File: src/rtl/multicycle_controller_if.sv
// multicycle_controller_if: decoded instruction fields in, datapath controls out
interface multicycle_controller_if;
  logic [6:0] op_code;
  logic [2:0] funct3;
  logic [6:0] funct7;
  logic       Zero;
  logic       adr_src;
  logic       mem_write;
  logic       IR_write;
  logic       reg_write;
  logic       PC_write;
  logic [1:0] result_src;
  logic [1:0] alu_src_a;
  logic [1:0] alu_src_b;
  logic [2:0] imm_src;
  logic [2:0] alu_control;
  logic       illegal_instr;
  logic       instr_retired;
  modport master (
    input  op_code, funct3, funct7, Zero,
    output adr_src, mem_write, IR_write, reg_write, PC_write, result_src,
           alu_src_a, alu_src_b, imm_src, alu_control, illegal_instr, instr_retired
  );
  modport slave (
    output op_code, funct3, funct7, Zero,
    input  adr_src, mem_write, IR_write, reg_write, PC_write, result_src,
           alu_src_a, alu_src_b, imm_src, alu_control, illegal_instr, instr_retired
  );
endinterface

File: src/rtl/multicycle_controller.sv
// multicycle_controller: RV32I multicycle FSM sequencing datapath enables and mux selects
module multicycle_controller #(
  parameter int READ_WAIT = 1
) (
  input logic clk,
  input logic reset,
  multicycle_controller_if.master bus
);
  localparam int CW = $clog2(READ_WAIT + 1);
  localparam logic [CW-1:0] LAST = CW'(READ_WAIT - 1);
  localparam logic [3:0] FETCH     = 4'd0;
  localparam logic [3:0] FETCH_IR  = 4'd1;
  localparam logic [3:0] DECODE    = 4'd2;
  localparam logic [3:0] MEM_ADR   = 4'd3;
  localparam logic [3:0] MEM_READ  = 4'd4;
  localparam logic [3:0] MEM_WAIT  = 4'd5;
  localparam logic [3:0] MEM_WRITE = 4'd6;
  localparam logic [3:0] MEM_WB    = 4'd7;
  localparam logic [3:0] EXEC_R    = 4'd8;
  localparam logic [3:0] EXEC_I    = 4'd9;
  localparam logic [3:0] ALU_WB    = 4'd10;
  localparam logic [3:0] BRANCH    = 4'd11;
  localparam logic [3:0] JAL       = 4'd12;
  localparam logic [3:0] JALR_CALC = 4'd13;
  localparam logic [3:0] JALR_JUMP = 4'd14;
  localparam logic [6:0] OP_LOAD   = 7'b0000011;
  localparam logic [6:0] OP_STORE  = 7'b0100011;
  localparam logic [6:0] OP_R      = 7'b0110011;
  localparam logic [6:0] OP_I      = 7'b0010011;
  localparam logic [6:0] OP_BRANCH = 7'b1100011;
  localparam logic [6:0] OP_JAL    = 7'b1101111;
  localparam logic [6:0] OP_JALR   = 7'b1100111;
  localparam logic [6:0] OP_AUIPC  = 7'b0010111;
  logic [3:0]    state_q, state_d;
  logic [CW-1:0] cnt_q, cnt_d;
  logic          f3_ok, r_ok, legal;
  logic [2:0]    alu_op, dec_imm, mem_imm;
  always_comb begin
    f3_ok = bus.funct3 inside {3'b000, 3'b111, 3'b110, 3'b100, 3'b010};
    r_ok = f3_ok && (bus.funct7 == 7'b0 || (bus.funct7 == 7'b0100000 && bus.funct3 == 3'b000));
    legal = (bus.op_code inside {OP_LOAD, OP_STORE, OP_JAL, OP_JALR, OP_AUIPC}) ||
            (bus.op_code == OP_R && r_ok) || (bus.op_code == OP_I && f3_ok) ||
            (bus.op_code == OP_BRANCH && bus.funct3[2:1] == 2'b00);
    // op_code[5] separates R-type from I-type, so SUB never applies to addi
    alu_op = bus.funct3 == 3'b000 ? {2'b00, bus.op_code[5] & bus.funct7[5]} :
             bus.funct3 == 3'b111 ? 3'b010 :
             bus.funct3 == 3'b110 ? 3'b011 :
             bus.funct3 == 3'b100 ? 3'b100 :
             bus.funct3 == 3'b010 ? 3'b101 : 3'b000;
    dec_imm = bus.op_code == OP_BRANCH ? 3'b010 :
              bus.op_code == OP_JAL    ? 3'b011 :
              bus.op_code == OP_AUIPC  ? 3'b100 :
              bus.op_code == OP_STORE  ? 3'b001 : 3'b000;
    mem_imm = bus.op_code[5] ? 3'b001 : 3'b000;
  end
  always_comb begin
    state_d = state_q;
    cnt_d = '0;
    case (state_q)
      FETCH: begin
        state_d = cnt_q == LAST ? FETCH_IR : FETCH;
        cnt_d = cnt_q == LAST ? '0 : cnt_q + 1'b1;
      end
      FETCH_IR: state_d = DECODE;
      DECODE: state_d = !legal ? FETCH :
                        bus.op_code inside {OP_LOAD, OP_STORE} ? MEM_ADR :
                        bus.op_code == OP_R      ? EXEC_R :
                        bus.op_code == OP_I      ? EXEC_I :
                        bus.op_code == OP_BRANCH ? BRANCH :
                        bus.op_code == OP_JAL    ? JAL :
                        bus.op_code == OP_JALR   ? JALR_CALC : ALU_WB;
      MEM_ADR: state_d = bus.op_code[5] ? MEM_WRITE : MEM_READ;
      MEM_READ: state_d = MEM_WAIT;
      MEM_WAIT: begin
        state_d = cnt_q == LAST ? MEM_WB : MEM_WAIT;
        cnt_d = cnt_q == LAST ? '0 : cnt_q + 1'b1;
      end
      EXEC_R, EXEC_I, JAL, JALR_JUMP: state_d = ALU_WB;
      JALR_CALC: state_d = JALR_JUMP;
      default: state_d = FETCH;
    endcase
  end
  always_ff @(posedge clk) begin
    if (!reset) begin
      state_q <= FETCH;
      cnt_q <= '0;
    end else begin
      state_q <= state_d;
      cnt_q <= cnt_d;
    end
  end
  // Outputs stay at their zero defaults while reset is held low
  always_comb begin
    bus.adr_src = 1'b0;
    bus.mem_write = 1'b0;
    bus.IR_write = 1'b0;
    bus.reg_write = 1'b0;
    bus.PC_write = 1'b0;
    bus.result_src = 2'b00;
    bus.alu_src_a = 2'b00;
    bus.alu_src_b = 2'b00;
    bus.imm_src = 3'b000;
    bus.alu_control = 3'b000;
    bus.illegal_instr = 1'b0;
    bus.instr_retired = 1'b0;
    if (reset) begin
      case (state_q)
        FETCH_IR: begin
          bus.IR_write = 1'b1;
          bus.alu_src_b = 2'b10;
          bus.result_src = 2'b10;
          bus.PC_write = 1'b1;
        end
        DECODE: begin
          bus.alu_src_a = 2'b01;
          bus.alu_src_b = 2'b01;
          bus.imm_src = dec_imm;
          bus.illegal_instr = !legal;
        end
        MEM_ADR, MEM_READ, MEM_WAIT, MEM_WRITE: begin
          bus.alu_src_a = 2'b10;
          bus.alu_src_b = 2'b01;
          bus.imm_src = mem_imm;
          bus.adr_src = state_q != MEM_ADR;
          bus.mem_write = state_q == MEM_WRITE;
          bus.instr_retired = state_q == MEM_WRITE;
        end
        MEM_WB: begin
          bus.result_src = 2'b01;
          bus.reg_write = 1'b1;
          bus.instr_retired = 1'b1;
        end
        EXEC_R, EXEC_I: begin
          bus.alu_src_a = 2'b10;
          bus.alu_src_b = state_q == EXEC_I ? 2'b01 : 2'b00;
          bus.alu_control = alu_op;
        end
        ALU_WB: begin
          bus.reg_write = 1'b1;
          bus.instr_retired = 1'b1;
        end
        BRANCH: begin
          bus.alu_src_a = 2'b10;
          bus.alu_control = 3'b001;
          bus.PC_write = bus.funct3[0] ? !bus.Zero : bus.Zero;
          bus.instr_retired = 1'b1;
        end
        JAL, JALR_JUMP: begin
          bus.alu_src_a = 2'b01;
          bus.alu_src_b = 2'b10;
          bus.PC_write = 1'b1;
        end
        JALR_CALC: begin
          bus.alu_src_a = 2'b10;
          bus.alu_src_b = 2'b01;
        end
        default: ;
      endcase
    end
  end
endmodule
File: src/flat_wrapper.sv
// flat-port wrapper written by rule: the top's interface ports become plain ports
module multicycle_controller_flat 
#(
  parameter int READ_WAIT = 1
)
  (clk, reset, bus_op_code, bus_funct3, bus_funct7, bus_Zero, bus_adr_src, bus_mem_write, bus_IR_write, bus_reg_write, bus_PC_write, bus_result_src, bus_alu_src_a, bus_alu_src_b, bus_imm_src, bus_alu_control, bus_illegal_instr, bus_instr_retired);
  multicycle_controller_if bus_i ();
  input logic clk;
  input logic reset;
  input wire logic [$bits(bus_i.op_code)-1:0] bus_op_code;
  input wire logic [$bits(bus_i.funct3)-1:0] bus_funct3;
  input wire logic [$bits(bus_i.funct7)-1:0] bus_funct7;
  input wire logic [$bits(bus_i.Zero)-1:0] bus_Zero;
  output wire logic [$bits(bus_i.adr_src)-1:0] bus_adr_src;
  output wire logic [$bits(bus_i.mem_write)-1:0] bus_mem_write;
  output wire logic [$bits(bus_i.IR_write)-1:0] bus_IR_write;
  output wire logic [$bits(bus_i.reg_write)-1:0] bus_reg_write;
  output wire logic [$bits(bus_i.PC_write)-1:0] bus_PC_write;
  output wire logic [$bits(bus_i.result_src)-1:0] bus_result_src;
  output wire logic [$bits(bus_i.alu_src_a)-1:0] bus_alu_src_a;
  output wire logic [$bits(bus_i.alu_src_b)-1:0] bus_alu_src_b;
  output wire logic [$bits(bus_i.imm_src)-1:0] bus_imm_src;
  output wire logic [$bits(bus_i.alu_control)-1:0] bus_alu_control;
  output wire logic [$bits(bus_i.illegal_instr)-1:0] bus_illegal_instr;
  output wire logic [$bits(bus_i.instr_retired)-1:0] bus_instr_retired;
  assign bus_i.op_code = bus_op_code;
  assign bus_i.funct3 = bus_funct3;
  assign bus_i.funct7 = bus_funct7;
  assign bus_i.Zero = bus_Zero;
  assign bus_adr_src = bus_i.adr_src;
  assign bus_mem_write = bus_i.mem_write;
  assign bus_IR_write = bus_i.IR_write;
  assign bus_reg_write = bus_i.reg_write;
  assign bus_PC_write = bus_i.PC_write;
  assign bus_result_src = bus_i.result_src;
  assign bus_alu_src_a = bus_i.alu_src_a;
  assign bus_alu_src_b = bus_i.alu_src_b;
  assign bus_imm_src = bus_i.imm_src;
  assign bus_alu_control = bus_i.alu_control;
  assign bus_illegal_instr = bus_i.illegal_instr;
  assign bus_instr_retired = bus_i.instr_retired;
  multicycle_controller #(.READ_WAIT(READ_WAIT)) u_core (.clk(clk), .reset(reset), .bus(bus_i));
endmodule
File: config.mk
export PLATFORM = ihp-sg13g2
export DESIGN_NAME = multicycle_controller_flat
export DESIGN_NICKNAME = d
export VERILOG_FILES = /design/src/rtl/multicycle_controller_if.sv /design/src/rtl/multicycle_controller.sv /design/src/flat_wrapper.sv
export SDC_FILE = /design/constraint.sdc
export NUM_CORES = 1
export LEC_CHECK = 0
export ABC_AREA = 0
export BUFFER_PORTS_ARGS = -buffer_cell sg13g2_buf_2
export CAP_MARGIN = 0
export CORE_AREA = 24 24 87 90
export CTS_CLUSTER_DIAMETER = 30
export DETAILED_ROUTE_END_ITERATION = 10
export DIE_AREA = 0 0 111 114
export SLEW_MARGIN = 20
export SYNTH_ARGS = -nofsm -noshare
export SYNTH_HDL_FRONTEND = slang
export SYNTH_SLANG_ARGS = --single-unit
File: constraint.sdc
create_clock -name clk -period 1.55 [get_ports clk]
set_clock_uncertainty 0.15 [all_clocks]
set_input_delay 0.31 -clock clk [delete_from_list [all_inputs] [get_ports clk]]
set_output_delay 0.31 -clock clk [all_outputs]
set_load 0.02 [all_outputs]
Word level (Yosys, flattened, before mapping)
Index checks and enable logic that the tools add are counted.
{"block": "word_totals", "reg_bits": 5, "input_bits": 20}
{"block": "classes", "addsub": 1, "n_eq_ne": 28, "mux": 47, "bitwise_logic": 1, "n_reduce_logical": 29}
{"op": "$mux W3", "count": 11}
{"op": "$pmux W4 S8", "count": 1}
{"op": "$eq A4 B4 Y1 const B", "count": 7}
{"op": "$mux W4", "count": 6}
{"op": "$eq A7 B6 Y1 const B", "count": 3}
{"op": "$eq A7 B7 Y1 const B", "count": 3}
{"op": "$mux W1", "count": 17}
{"op": "$eq A4 B3 Y1 const B", "count": 4}
{"op": "$eq A7 B5 Y1 const B", "count": 2}
{"op": "$pmux W3 S2", "count": 2}
{"op": "$mux W2", "count": 5}
{"op": "$reduce_bool A5 Y1", "count": 2}
{"op": "$eq A3 B3 Y1 const B", "count": 3}
{"op": "$reduce_or A3 Y1", "count": 3}
{"op": "$eq A4 B2 Y1 const B", "count": 2}
{"op": "$pmux W2 S2", "count": 2}
{"op": "$reduce_or A4 Y1", "count": 2}
{"op": "$reduce_or A8 Y1", "count": 1}
{"op": "$eq A7 B2 Y1 const B", "count": 1}
{"op": "$logic_not A7 Y1", "count": 1}
{"op": "$pmux W2 S3", "count": 1}
{"op": "$reduce_or A2 Y1", "count": 3}
{"op": "$reduce_or A6 Y1", "count": 1}
{"op": "$logic_and A1 B1 Y1", "count": 5}
{"op": "other kinds (13)", "count": 18}

Depth between registers and ports, before layout
Gate-level depths: netlist of run 1.
{"block": "logic_depth", "ltp_word": 11, "mapped_depth": 6}

Worst setup path before layout of run 1
No wires, ideal clock.
{"block": "synth_timing", "kind": "input to output", "start": "in bus_op_code[3]", "end": "out bus_imm_src[0]", "arrival_time_ns": 1.030, "t_required_ns": 1.090, "path_slack_ns": 0.060, "cell_stages": 5, "path_cell_list": "nand3b_1 > nor4_1 > o21ai_1 > nor2b_1 > o21ai_1"}
{"block": "synth_between", "elab_chain_len": 7, "word_cells_on_any_way": 10, "cone_classes": "eq/ne (4); mux (6)"}
{"element": "start: declaration", "line_no": "flat_wrapper.sv:10", "source": "input wire logic [$bits(bus_i.op_code)-1:0] bus_op_code;"}
{"element": "$eq A7 B6 Y1", "line_no": "multicycle_controller.sv:53", "source": "bus.op_code == OP_STORE ? 3'b001 : 3'b000;"}
{"element": "$mux W1", "line_no": "multicycle_controller.sv:53"}
{"element": "$mux W3", "line_no": "multicycle_controller.sv:52", "source": "bus.op_code == OP_AUIPC ? 3'b100 :"}
{"element": "$mux W3", "line_no": "multicycle_controller.sv:51", "source": "bus.op_code == OP_JAL ? 3'b011 :"}
{"element": "$mux W3 (*)", "line_no": "multicycle_controller.sv:50", "source": "dec_imm = bus.op_code == OP_BRANCH ? 3'b010 :"}
{"element": "$pmux W3 S2 (*)", "line_no": "multicycle_controller.sv:107", "source": "case (state_q)"}
{"element": "$mux W3 (*)", "line_no": "multicycle_controller.sv:106", "source": "if (reset) begin"}
{"element": "end: declaration", "line_no": "flat_wrapper.sv:22", "source": "output wire logic [$bits(bus_i.imm_src)-1:0] bus_imm_src;"}
Every way passes the cells marked *; elsewhere a longest branch is shown, timed or not.

Final worst setup path of run 1
{"block": "layout_timing", "start": "in bus_op_code[3]", "end": "out bus_illegal_instr"}
{"block": "layout_between", "elab_chain_len": 8, "word_cells_on_any_way": 18, "cone_classes": "eq/ne (8); mux (2); reduce/logical (8)"}
{"element": "$eq A7 B2 Y1, or another cell as far along", "line_no": "multicycle_controller.sv:41", "source": "legal = (bus.op_code inside {OP_LOAD, OP_STORE, OP_JAL, OP_JALR, OP_AUIPC}) ||"}
{"element": "$reduce_bool A5 Y1 or $logic_and A1 B1 Y1 (tied branches)", "line_no": "multicycle_controller.sv:41, multicycle_controller.sv:42"}
{"element": "$logic_or A1 B1 Y1", "line_no": "multicycle_controller.sv:41"}
{"element": "$logic_or A1 B1 Y1", "line_no": "multicycle_controller.sv:42", "source": "(bus.op_code == OP_R && r_ok) || (bus.op_code == OP_I && f3_ok) ||"}
{"element": "$logic_or A1 B1 Y1 (*)", "line_no": "multicycle_controller.sv:42"}
{"element": "$logic_not A1 Y1 (*)"}
{"element": "$mux W1 (*)", "line_no": "multicycle_controller.sv:107"}
{"element": "$mux W1 (*)", "line_no": "multicycle_controller.sv:106"}
{"element": "end: declaration", "line_no": "flat_wrapper.sv:24", "source": "output wire logic [$bits(bus_i.illegal_instr)-1:0] bus_illegal_instr;"}
Marks and branches as above.

==> impl_metrics.yaml, run 1 <==
timing:
  max_slew_margin_pct: 92.4
  max_slew.worst_pin.slew_ns: 0.191
  slew_violations: 0
  drv_fanout: 0
  min_period_over_period_pct: 99.8
  rsz0062_at_grt: "true"
  whs_ns: 0.237
  fmax_mhz: 647
  period_needed_ns: 1.55
  timing.final.hold_violations: 0
  finalSetupViolCount: 0
  fin_tns_setup_ns: 0
setup_path:
  required_ns: 1.09
  r2r-start: "u_core.state_q[3]$_SDFF_PN0_"
  worstPathMaxFanout: 4
  cp-start-kind: "primary input"
  worst_setup_path_end_kind: "output port"
  r2r_cells: 6
  r2r_slack_ns: 0.36
  reg2reg_to: "u_core.state_q[3]$_SDFF_PN0_"
  path_class: "primary input to output port"
  arrival_ns: 1.09
  crit_end: "bus_illegal_instr"
  critPathLaunch: "bus_op_code[3]"
pwr:
  combPwrFrac_pct: 28.6
  switching_power_mw: 0.0897
  p_leak_nw: 121
  power.share.switching_pct: 25.2
  finalPower_mw: 0.356
  pwr-share-seq_pct: 51.4
  p_int_mw: 0.266
  clkPwrFrac_pct: 20.0
  powerDensity_nw_per_um2: 185
  ir_drop_mv: 0.653
floorplanning:
  tapCellCount: 0
  rows: 16
  die_h_um: 114
  die_area_um2: 12700
  die_x_um: 111
  io_pins: 39
  initial_utilization_pct: 34.8
  core-area_um2: 3800
run:
  cap_violations: 0
cts:
  cts_buffer_depth: 2
  clock_latency_ns: 0.14
  cts_buffers: 3
  clk_pin_slew_ns: 0.03
  htreeDepth: 1
  root_buffer: "buf_2"
  cts_tree: "done"
  cts.sink_count: 5
  hold_buffers: 0
synthesis:
  ys_ff_latch: 5
  synth_xor_area_share_pct: 3.29
  synth_cell_types: 29
  yosysSeqAreaShare_pct: 18.5
  synth_top_flop_cell: "dfrbpq_1"
  syn_area_per_cell_um2: 11.2
  synth_warnings: 1
  syn_area_um2: 1320
  syn-instance-count: 118
  synthMuxAreaShare_pct: 1.37
  synth_compound_area_share_pct: 14.5
  synth_comb_area_leader: "simple AND/OR/NAND/NOR gates"
  synth-simple-area-share_pct: 53.4
finish:
  drive_above_1_share_pct: 31.7
  insertedDiodeCount: 0
  final_cell_mix: "46 x buf_2, 17 x buf_1, 10 x nor3_1, 10 x a21oi_1, 10 x nand2_1"
  final_common_cell: "buf_2"
  nNetsFinal: 201
  area_growth_syn_to_layout_pct: 45.1
  layout.cells.non_filler: 180
route:
  avgViaCountPerCell: 5.63
  metal2_length_um: 2270
  postRouteAntennaNets: 0
  drt-total-wl_um: 4170
  wl_metal3_um: 1720
  drt_iter0_markers: 54
  wl_metal4_um: 181
  drt_pass1_iterations: 4
  drc: 0
  wl_per_cell_um: 23.2
  num_vias: 1014
hold_path:
  min_path_type: "flop to flop"
status:
  status: "finished, final reports clean"
placed_design:
  place.gp.congestion: 0.569
  dp_hpwl_um: 3570
  numPortBuffers: 38
  dp_cells: 174
grt:
  grt_pass1_vias: 1029
  gr-total-overflow: 0
  grt_max_degree: 9
  antenna_found_initial: 0
  gr-usage-all-layers_pct: 4.55
  grt_pass1_wl_um: 6540
==> critical path: stages <==
cell,delay [ns]
buf_16,0.06
nand3b_1,0.14
buf_2,0.14
nor4_2,0.12
and2_1,0.13
a21oi_1,0.07
buf_2,0.12
==> flip-flops by register name, summed over array words and instances (netlist names) <==
register,count
u_core.cnt_q,1
u_core.state_q,4
==> power groups by stage <==
stage,Clock [mW],Sequential [mW],Combinational (mW)
2_1_floorplan,0,0.183,0.0518
3_3_place_gp,0,0.184,0.0908
3_5_place_dp,0,0.184,0.0937
4_1_cts,0.0722,0.182,0.0949
5_1_grt,0.0781,0.183,0.112
6_report,0.0711,0.183,0.102
==> layout make-up <==
cell class | instances | area [um2]
multi-input combinational | 98 | 1000
tie | 6 | 43.5
clock inverter | 1 | 5.44
clock buffer | 3 | 27.2
inverter | 6 | 38.1
timing repair buffer | 61 | 559
sequential | 5 | 247
fill | 260 | 1880
==> per-stage QoR <==
stage | instance area, um2 | utilization, % | setup slack (ns)
floorplan | 1350 | - | 0.0601
global placement | 1780 | 46.9 | 0.0429
detailed placement | 1780 | 46.9 | -0.0451
CTS | 1840 | 48.3 | 0.00562
global route | 1920 | 50.5 | -0.0639
finish | 1920 | 50.5 | 0.00365
==> Yosys cell counts, types with 2 or more instances <==
library cell	number	area (um2)
nand3_1	8	72.6
nand2_1	10	72.6
nor3_1	12	109
and3_1	2	25.4
nand2b_1	4	36.3
a21oi_1	10	90.7
nand4_1	3	32.7
dfrbpq_1	5	245
or2_1	4	36.3
nand3b_1	5	63.5
buf_2	2	18.1
o21ai_1	8	72.6
nor2_1	8	58.1
and2_1	3	27.2
nor4_1	4	43.5
buf_1	4	29.0
inv_1	6	32.7
nor2b_1	6	54.4
xnor2_1	3	43.5
a221oi_1	2	29.0
==> how the worst min path moves through the flow <==
stage	from	endpoint	depth (start not counted)
final	u_core.cnt_q$_SDFF_PN0_	u_core.state_q[0]$_SDFF_PN0_	3
after global placement	u_core.cnt_q$_SDFF_PN0_	u_core.state_q[0]$_SDFF_PN0_	3
after detailed placement	u_core.cnt_q$_SDFF_PN0_	u_core.state_q[0]$_SDFF_PN0_	3
after CTS	reset	u_core.state_q[1]$_SDFF_PN0_	3
after floorplan	u_core.cnt_q$_SDFF_PN0_	u_core.state_q[0]$_SDFF_PN0_	3
after global routing	reset	u_core.state_q[1]$_SDFF_PN0_	3
==> repair_timing <==
item	4_1_cts	5_1_grt
setup buffers	1	1
pin swaps	2	6
gates resized for setup	3	12
setup endpoints to repair	3	8
==> routing by layer <==
metal   part of all wire [%]  track usage (%)  up-vias
Metal5                     0                0        -
Metal4                   4.3            0.193        0
Metal3                    41             6.34       32
Metal2                    54             12.6      447
Metal1                     -                -      535
==> cells by family after synthesis <==
kind of cell,count (synthesis)
and+or+nand+nor,74
buffers and inverters,13
DFF,5
xor gates and xnor gates,3
other,2
AOI/OAI and AO/OA,20
muxes,1
(Power assumes the default switching activity.)
==> inputs of run 2 (changes only) <==
Clock period 1.55 ns to 1.9 ns, I/O delays scaled along.
==> run 2 against run 1 <==
Clock power down 20%. Die area unchanged. Core utilization down 5.5 points. Largest cell class unchanged. Worst setup slack better by 0.071 ns. Critical path depth unchanged. Total power down 22%.
==> impl_metrics.yaml, run 2 (same netlist as run 1, synthesis figures left out) <==
status:
  status: "finished, final reports clean"
placed_design:
  dp_hpwl_um: 3250
  numPortBuffers: 38
  placed_cell_area_um2: 1680
  place.gp.congestion: 0.557
cts:
  cts_tree: "done"
  clk_pin_slew_ns: 0.04
  htreeDepth: 1
  hold_buffers: 0
  cts_resized: 0
  cts_buffer_depth: 2
  cts.sink_count: 5
  root_buffer: "buf_2"
  cts_buffers: 3
  clock_latency_ns: 0.14
timing:
  timing.final.hold_violations: 0
  finalSetupViolCount: 0
  whs_ns: 0.240
  period_needed_ns: 1.83
  max_slew_margin_pct: 89.9
  slew_violations: 0
  fin_tns_setup_ns: 0
  max_slew.worst_pin.slew_ns: 0.254
  fmax_mhz: 548
  rsz0062_at_grt: "true"
  drv_fanout: 0
  min_period_over_period_pct: 96.1
setup_path:
  r2r_slack_ns: 0.58
  worstPathMaxFanout: 5
  worst_setup_path_end_kind: "output port"
  path_class: "primary input to output port"
  cp-start-kind: "primary input"
  arrival_ns: 1.30
  required_ns: 1.37
route:
  drt_pass1_iterations: 4
  drt_iter0_markers: 68
  wl_metal4_um: 63
  postRouteAntennaNets: 0
  avgViaCountPerCell: 5.84
  wl_per_cell_um: 23.1
  wl_metal3_um: 1700
  metal2_length_um: 2030
  drc: 0
  drt-total-wl_um: 3790
  num_vias: 957
finish:
  multiInputGateArea_um2: 962
  nNetsFinal: 185
  drive_above_1_share_pct: 26.8
  area_growth_syn_to_layout_pct: 29.2
  top_register: "u_core.state_q"
  largest_reg_flops: 4
  final_common_cell: "buf_2"
  register_area_um2: 245
  reg_top3: "u_core.state_q: 4 flops, u_core.cnt_q: 1 flops"
  fin_area_um2: 1710
  final_cell_mix: "41 x buf_2, 12 x nor3_1, 10 x a21oi_1, 10 x nand2_1"
  n_fill_cell: 254
  insertedDiodeCount: 0
grt:
  antenna_found_initial: 0
  grt_max_degree: 9
  gr-usage-all-layers_pct: 4.12
  gr-total-overflow: 0
  grt_pass1_wl_um: 5880
  grt_pass1_vias: 939
floorplanning:
  io_pins: 39
  die_h_um: 114
  initial_utilization_pct: 34.8
  rows: 16
  core-area_um2: 3800
  die_x_um: 111
  die_area_um2: 12700
  tapCellCount: 0
pwr:
  ir_drop_mv: 1.23
  finalPower_mw: 0.278
  powerDensity_nw_per_um2: 162
  p_leak_nw: 135
run:
  cap_violations: 0
hold_path:
  min_path_type: "flop to flop"
==> run 2: cell count changes in the layout (fill, tap and decap cells not counted), moves of 2 or more <==
cell | before | now
nor3_1 | 10 | 12
buf_1 | 17 | 7
nor4_2 | 3 | 1
nor3_2 | 3 | 1
nor4_1 | 2 | 4
buf_2 | 46 | 41
==> run 2: where the power goes <==
group / total [mW] / switching (mW) / internal (mW)
clock: 0.0568 / 0.0243 / 0.0325
combinational: 0.0708 / 0.0404 / 0.0304
sequential: 0.150 / 0.00352 / 0.146
total: 0.278 / 0.0682 / 0.209
==> run 2: layer usage <==
metal   share of wire (%)  global-route usage, %
Metal2                 54                   11.1
Metal5                  0                      0
Metal3                 45                   6.11
Metal4                1.7                      0
==> run 2: cell type report <==
class                           count  share of cell area [%]
Multi-Input combinational cell     98                    56.2
Timing Repair Buffer               45                    23.1
Sequential cell                     5                    14.3
Tie cell                            6                    2.55
Inverter                            6                    1.91
Clock buffer                        3                    1.59
Clock inverter                      1                   0.318
==> run 2: timing repair <==
item | CTS | global route
endpoints found under the setup margin | 0 | 1
setup buffers | 0 | 0
hold endpoints to repair | 0 | 0
==> run 2: worst paths after layout <==
check	from	endpoint	depth (start not counted)
max	bus_op_code[3]	bus_imm_src[0]	7
min	u_core.cnt_q$_SDFF_PN0_	u_core.state_q[0]$_SDFF_PN0_	3
min reg2reg	u_core.cnt_q$_SDFF_PN0_	u_core.state_q[0]$_SDFF_PN0_	3
max reg2reg	u_core.state_q[2]$_SDFF_PN0_	u_core.state_q[3]$_SDFF_PN0_	6
==> run 2: through the flow <==
step / utilization [%] / cells / worst slack, ns
after global routing: 45.0 / 164 / -0.0149
after CTS: 45.0 / 164 / 0.0862
after detailed placement: 44.1 / 160 / 0.0889
final: 45.0 / 164 / 0.0742
after floorplan: - / 122 / 0.270
after global placement: 44.1 / 160 / 0.139
==> run 2: critical path, stage by stage <==
cell and delay (ns):
buf_2 0.08, nand3b_1 0.23, nor4_1 0.23, o21ai_1 0.09, nor2b_1 0.08, o21ai_1 0.09
buf_2 0.12
==> inputs of run 3 (changes only) <==
Settings changed: BUFFER_PORTS_ARGS -buffer_cell sg13g2_buf_2 to -buffer_cell sg13g2_buf_4.
==> run 3 against run 2 <==
Die area unchanged. Global-route usage increased by 0.13 points. Maximum frequency up 1.6%. Final area grew 13%. Worst hold slack got worse by 0.014 ns. Non-clock buffer count up 1. First-iteration DRC count rose by 38%. Clock power grew 3%.
==> impl_metrics.yaml, run 3 (same netlist as run 1, synthesis figures left out) <==
finish:
  area_growth_syn_to_layout_pct: 45.3
  nNetsFinal: 186
  layout.cells.non_filler: 165
  reg_top3: "u_core.state_q: 4 flops, u_core.cnt_q: 1 flops"
  largest_reg_flops: 4
  top_register: "u_core.state_q"
  n_fill_cell: 242
  fin_area_um2: 1930
  final_common_cell: "buf_4"
  final_cell_mix: "38 x buf_4, 12 x nor3_1, 10 x a21oi_1, 10 x nand2_1"
  drive_above_1_share_pct: 26.7
  insertedDiodeCount: 0
  fin_util_pct: 50.6
hold_path:
  hp-start: "u_core.cnt_q$_SDFF_PN0_"
  min_path_cells: 3
  min_path_type: "flop to flop"
  hold_end: "u_core.state_q[0]$_SDFF_PN0_"
status:
  status: "finished, final reports clean"
cts:
  cts.sink_count: 5
  root_buffer: "buf_2"
  cts_resized: 0
  cts_buffer_depth: 2
  clock_latency_ns: 0.14
  cts_setup_buffers: 0
  cts_tree: "done"
  cts_buffers: 3
  htreeDepth: 1
  hold_buffers: 0
  clk_pin_slew_ns: 0.04
floorplanning:
  core-area_um2: 3800
  die_x_um: 111
  io_pins: 39
  tapCellCount: 0
  rows: 16
  die_h_um: 114
  die_area_um2: 12700
  initial_utilization_pct: 34.8
timing:
  min_period_over_period_pct: 94.6
  fin_tns_setup_ns: 0
  fmax_mhz: 556
  max_slew.worst_pin.slew_ns: 0.235
  finalSetupViolCount: 0
  slew_violations: 0
  drv_fanout: 0
  rsz0062_at_grt: "false"
  timing.final.hold_violations: 0
  max_slew_margin_pct: 90.6
  period_needed_ns: 1.80
route:
  avgViaCountPerCell: 5.72
  num_vias: 943
  drc: 0
  drt_iter0_markers: 94
  wl_per_cell_um: 23.0
  drt_pass1_iterations: 6
  drt-total-wl_um: 3790
  postRouteAntennaNets: 0
grt:
  use_metal2_pct: 10.8
  grt_max_degree: 9
  gr-total-overflow: 0
  busiest_layer: "Metal2"
  grt_pass1_vias: 943
  metal3_usage_pct: 6.73
  gr-usage-all-layers_pct: 4.26
  metal4_usage_pct: 0
  grt_pass1_wl_um: 6030
  antenna_found_initial: 0
run:
  cap_violations: 0
placed_design:
  dp_hpwl_um: 3290
  placed_cell_area_um2: 1890
  dp_cells: 161
  numPortBuffers: 38
  place.gp.congestion: 0.535
setup_path:
  worstPathMaxFanout: 5
  critical-path-slowest-cell: "nand3b_1"
  arrival_ns: 1.27
  worst_setup_path_end_kind: "output port"
  r2r_slack_ns: 0.62
  critPathTopFamily: "simple AND/OR/NAND/NOR gates"
  path_class: "primary input to output port"
  reg2reg_to: "u_core.state_q[3]$_SDFF_PN0_"
  required_ns: 1.37
  cp-start-kind: "primary input"
  r2r-start: "u_core.state_q[2]$_SDFF_PN0_"
  cp_cell_sequence: "buf_4 -> nand3b_1 -> nor4_1 -> o21ai_1 -> nor2b_1 -> o21ai_1 -> buf_4"
  path_buf_inv: 2
  r2r_cells: 6
  critical-path-max-stage-delay_ns: 0.21
pwr:
  p_int_mw: 0.221
  p_leak_nw: 127
  combPwrFrac_pct: 28.5
  clkPwrFrac_pct: 20.1
  switching_power_mw: 0.0694
  pwr-share-seq_pct: 51.5
  ir_drop_mv: 2.45
  powerDensity_nw_per_um2: 151
  power.share.switching_pct: 23.9
-- run 3: how the worst max path moves through the flow --
| stage | start | endpoint | slack (ns) | cells after the start |
|---|---|---|---|---|
| CTS | bus_op_code[3] | bus_imm_src[0] | 0.10 | 7 |
| detailed placement | bus_op_code[3] | bus_imm_src[0] | 0.11 | 7 |
| floorplan | bus_op_code[3] | bus_imm_src[0] | 0.27 | 5 |
| global placement | bus_op_code[3] | bus_imm_src[0] | 0.12 | 7 |
| finish | bus_op_code[3] | bus_imm_src[0] | 0.10 | 7 |
| global route | bus_op_code[3] | bus_imm_src[0] | 0.04 | 7 |
-- run 3: metrics by stage --
step / hold slack [ns] / total power, mW / setup slack, ns
after floorplan: 0.188 / 0.192 / 0.270
after global placement: 0.222 / 0.233 / 0.122
after detailed placement: 0.219 / 0.233 / 0.105
after CTS: 0.229 / 0.292 / 0.100
after global routing: 0.258 / 0.307 / 0.0383
final: 0.226 / 0.291 / 0.103
-- run 3: tightest hold or removal path: stages (launching register included) --
cell and delay, ns:
dfrbpq_1 0.18, o21ai_1 0.06, nand2_1 0.04, nand3_1 0.05
-- run 3: power by group through the flow --
stage	combinational (mW)	sequential, mW	clock, mW
6_report	0.0827	0.150	0.0583
5_1_grt	0.0913	0.150	0.0662
3_5_place_dp	0.0825	0.151	0
3_3_place_gp	0.0818	0.151	0
4_1_cts	0.0829	0.149	0.0598
2_1_floorplan	0.0422	0.149	0
-- run 3: metal layers --
layer   vias up  wire length [um]
Metal1      507                 -
Metal2      426              1980
Metal3       10              1760
Metal4        0                47
Metal5        -                 0
-- run 3: cell type report --
class / count / area (um2) / share of cell area [%]
multi-input combinational: 98 / 962 / 50.0
timing repair buffer: 46 / 610 / 31.7
sequential: 5 / 245 / 12.7
tie: 6 / 43.5 / 2.26
inverter: 6 / 32.7 / 1.70
clock buffer: 3 / 27.2 / 1.41
clock inverter: 1 / 5.44 / 0.283
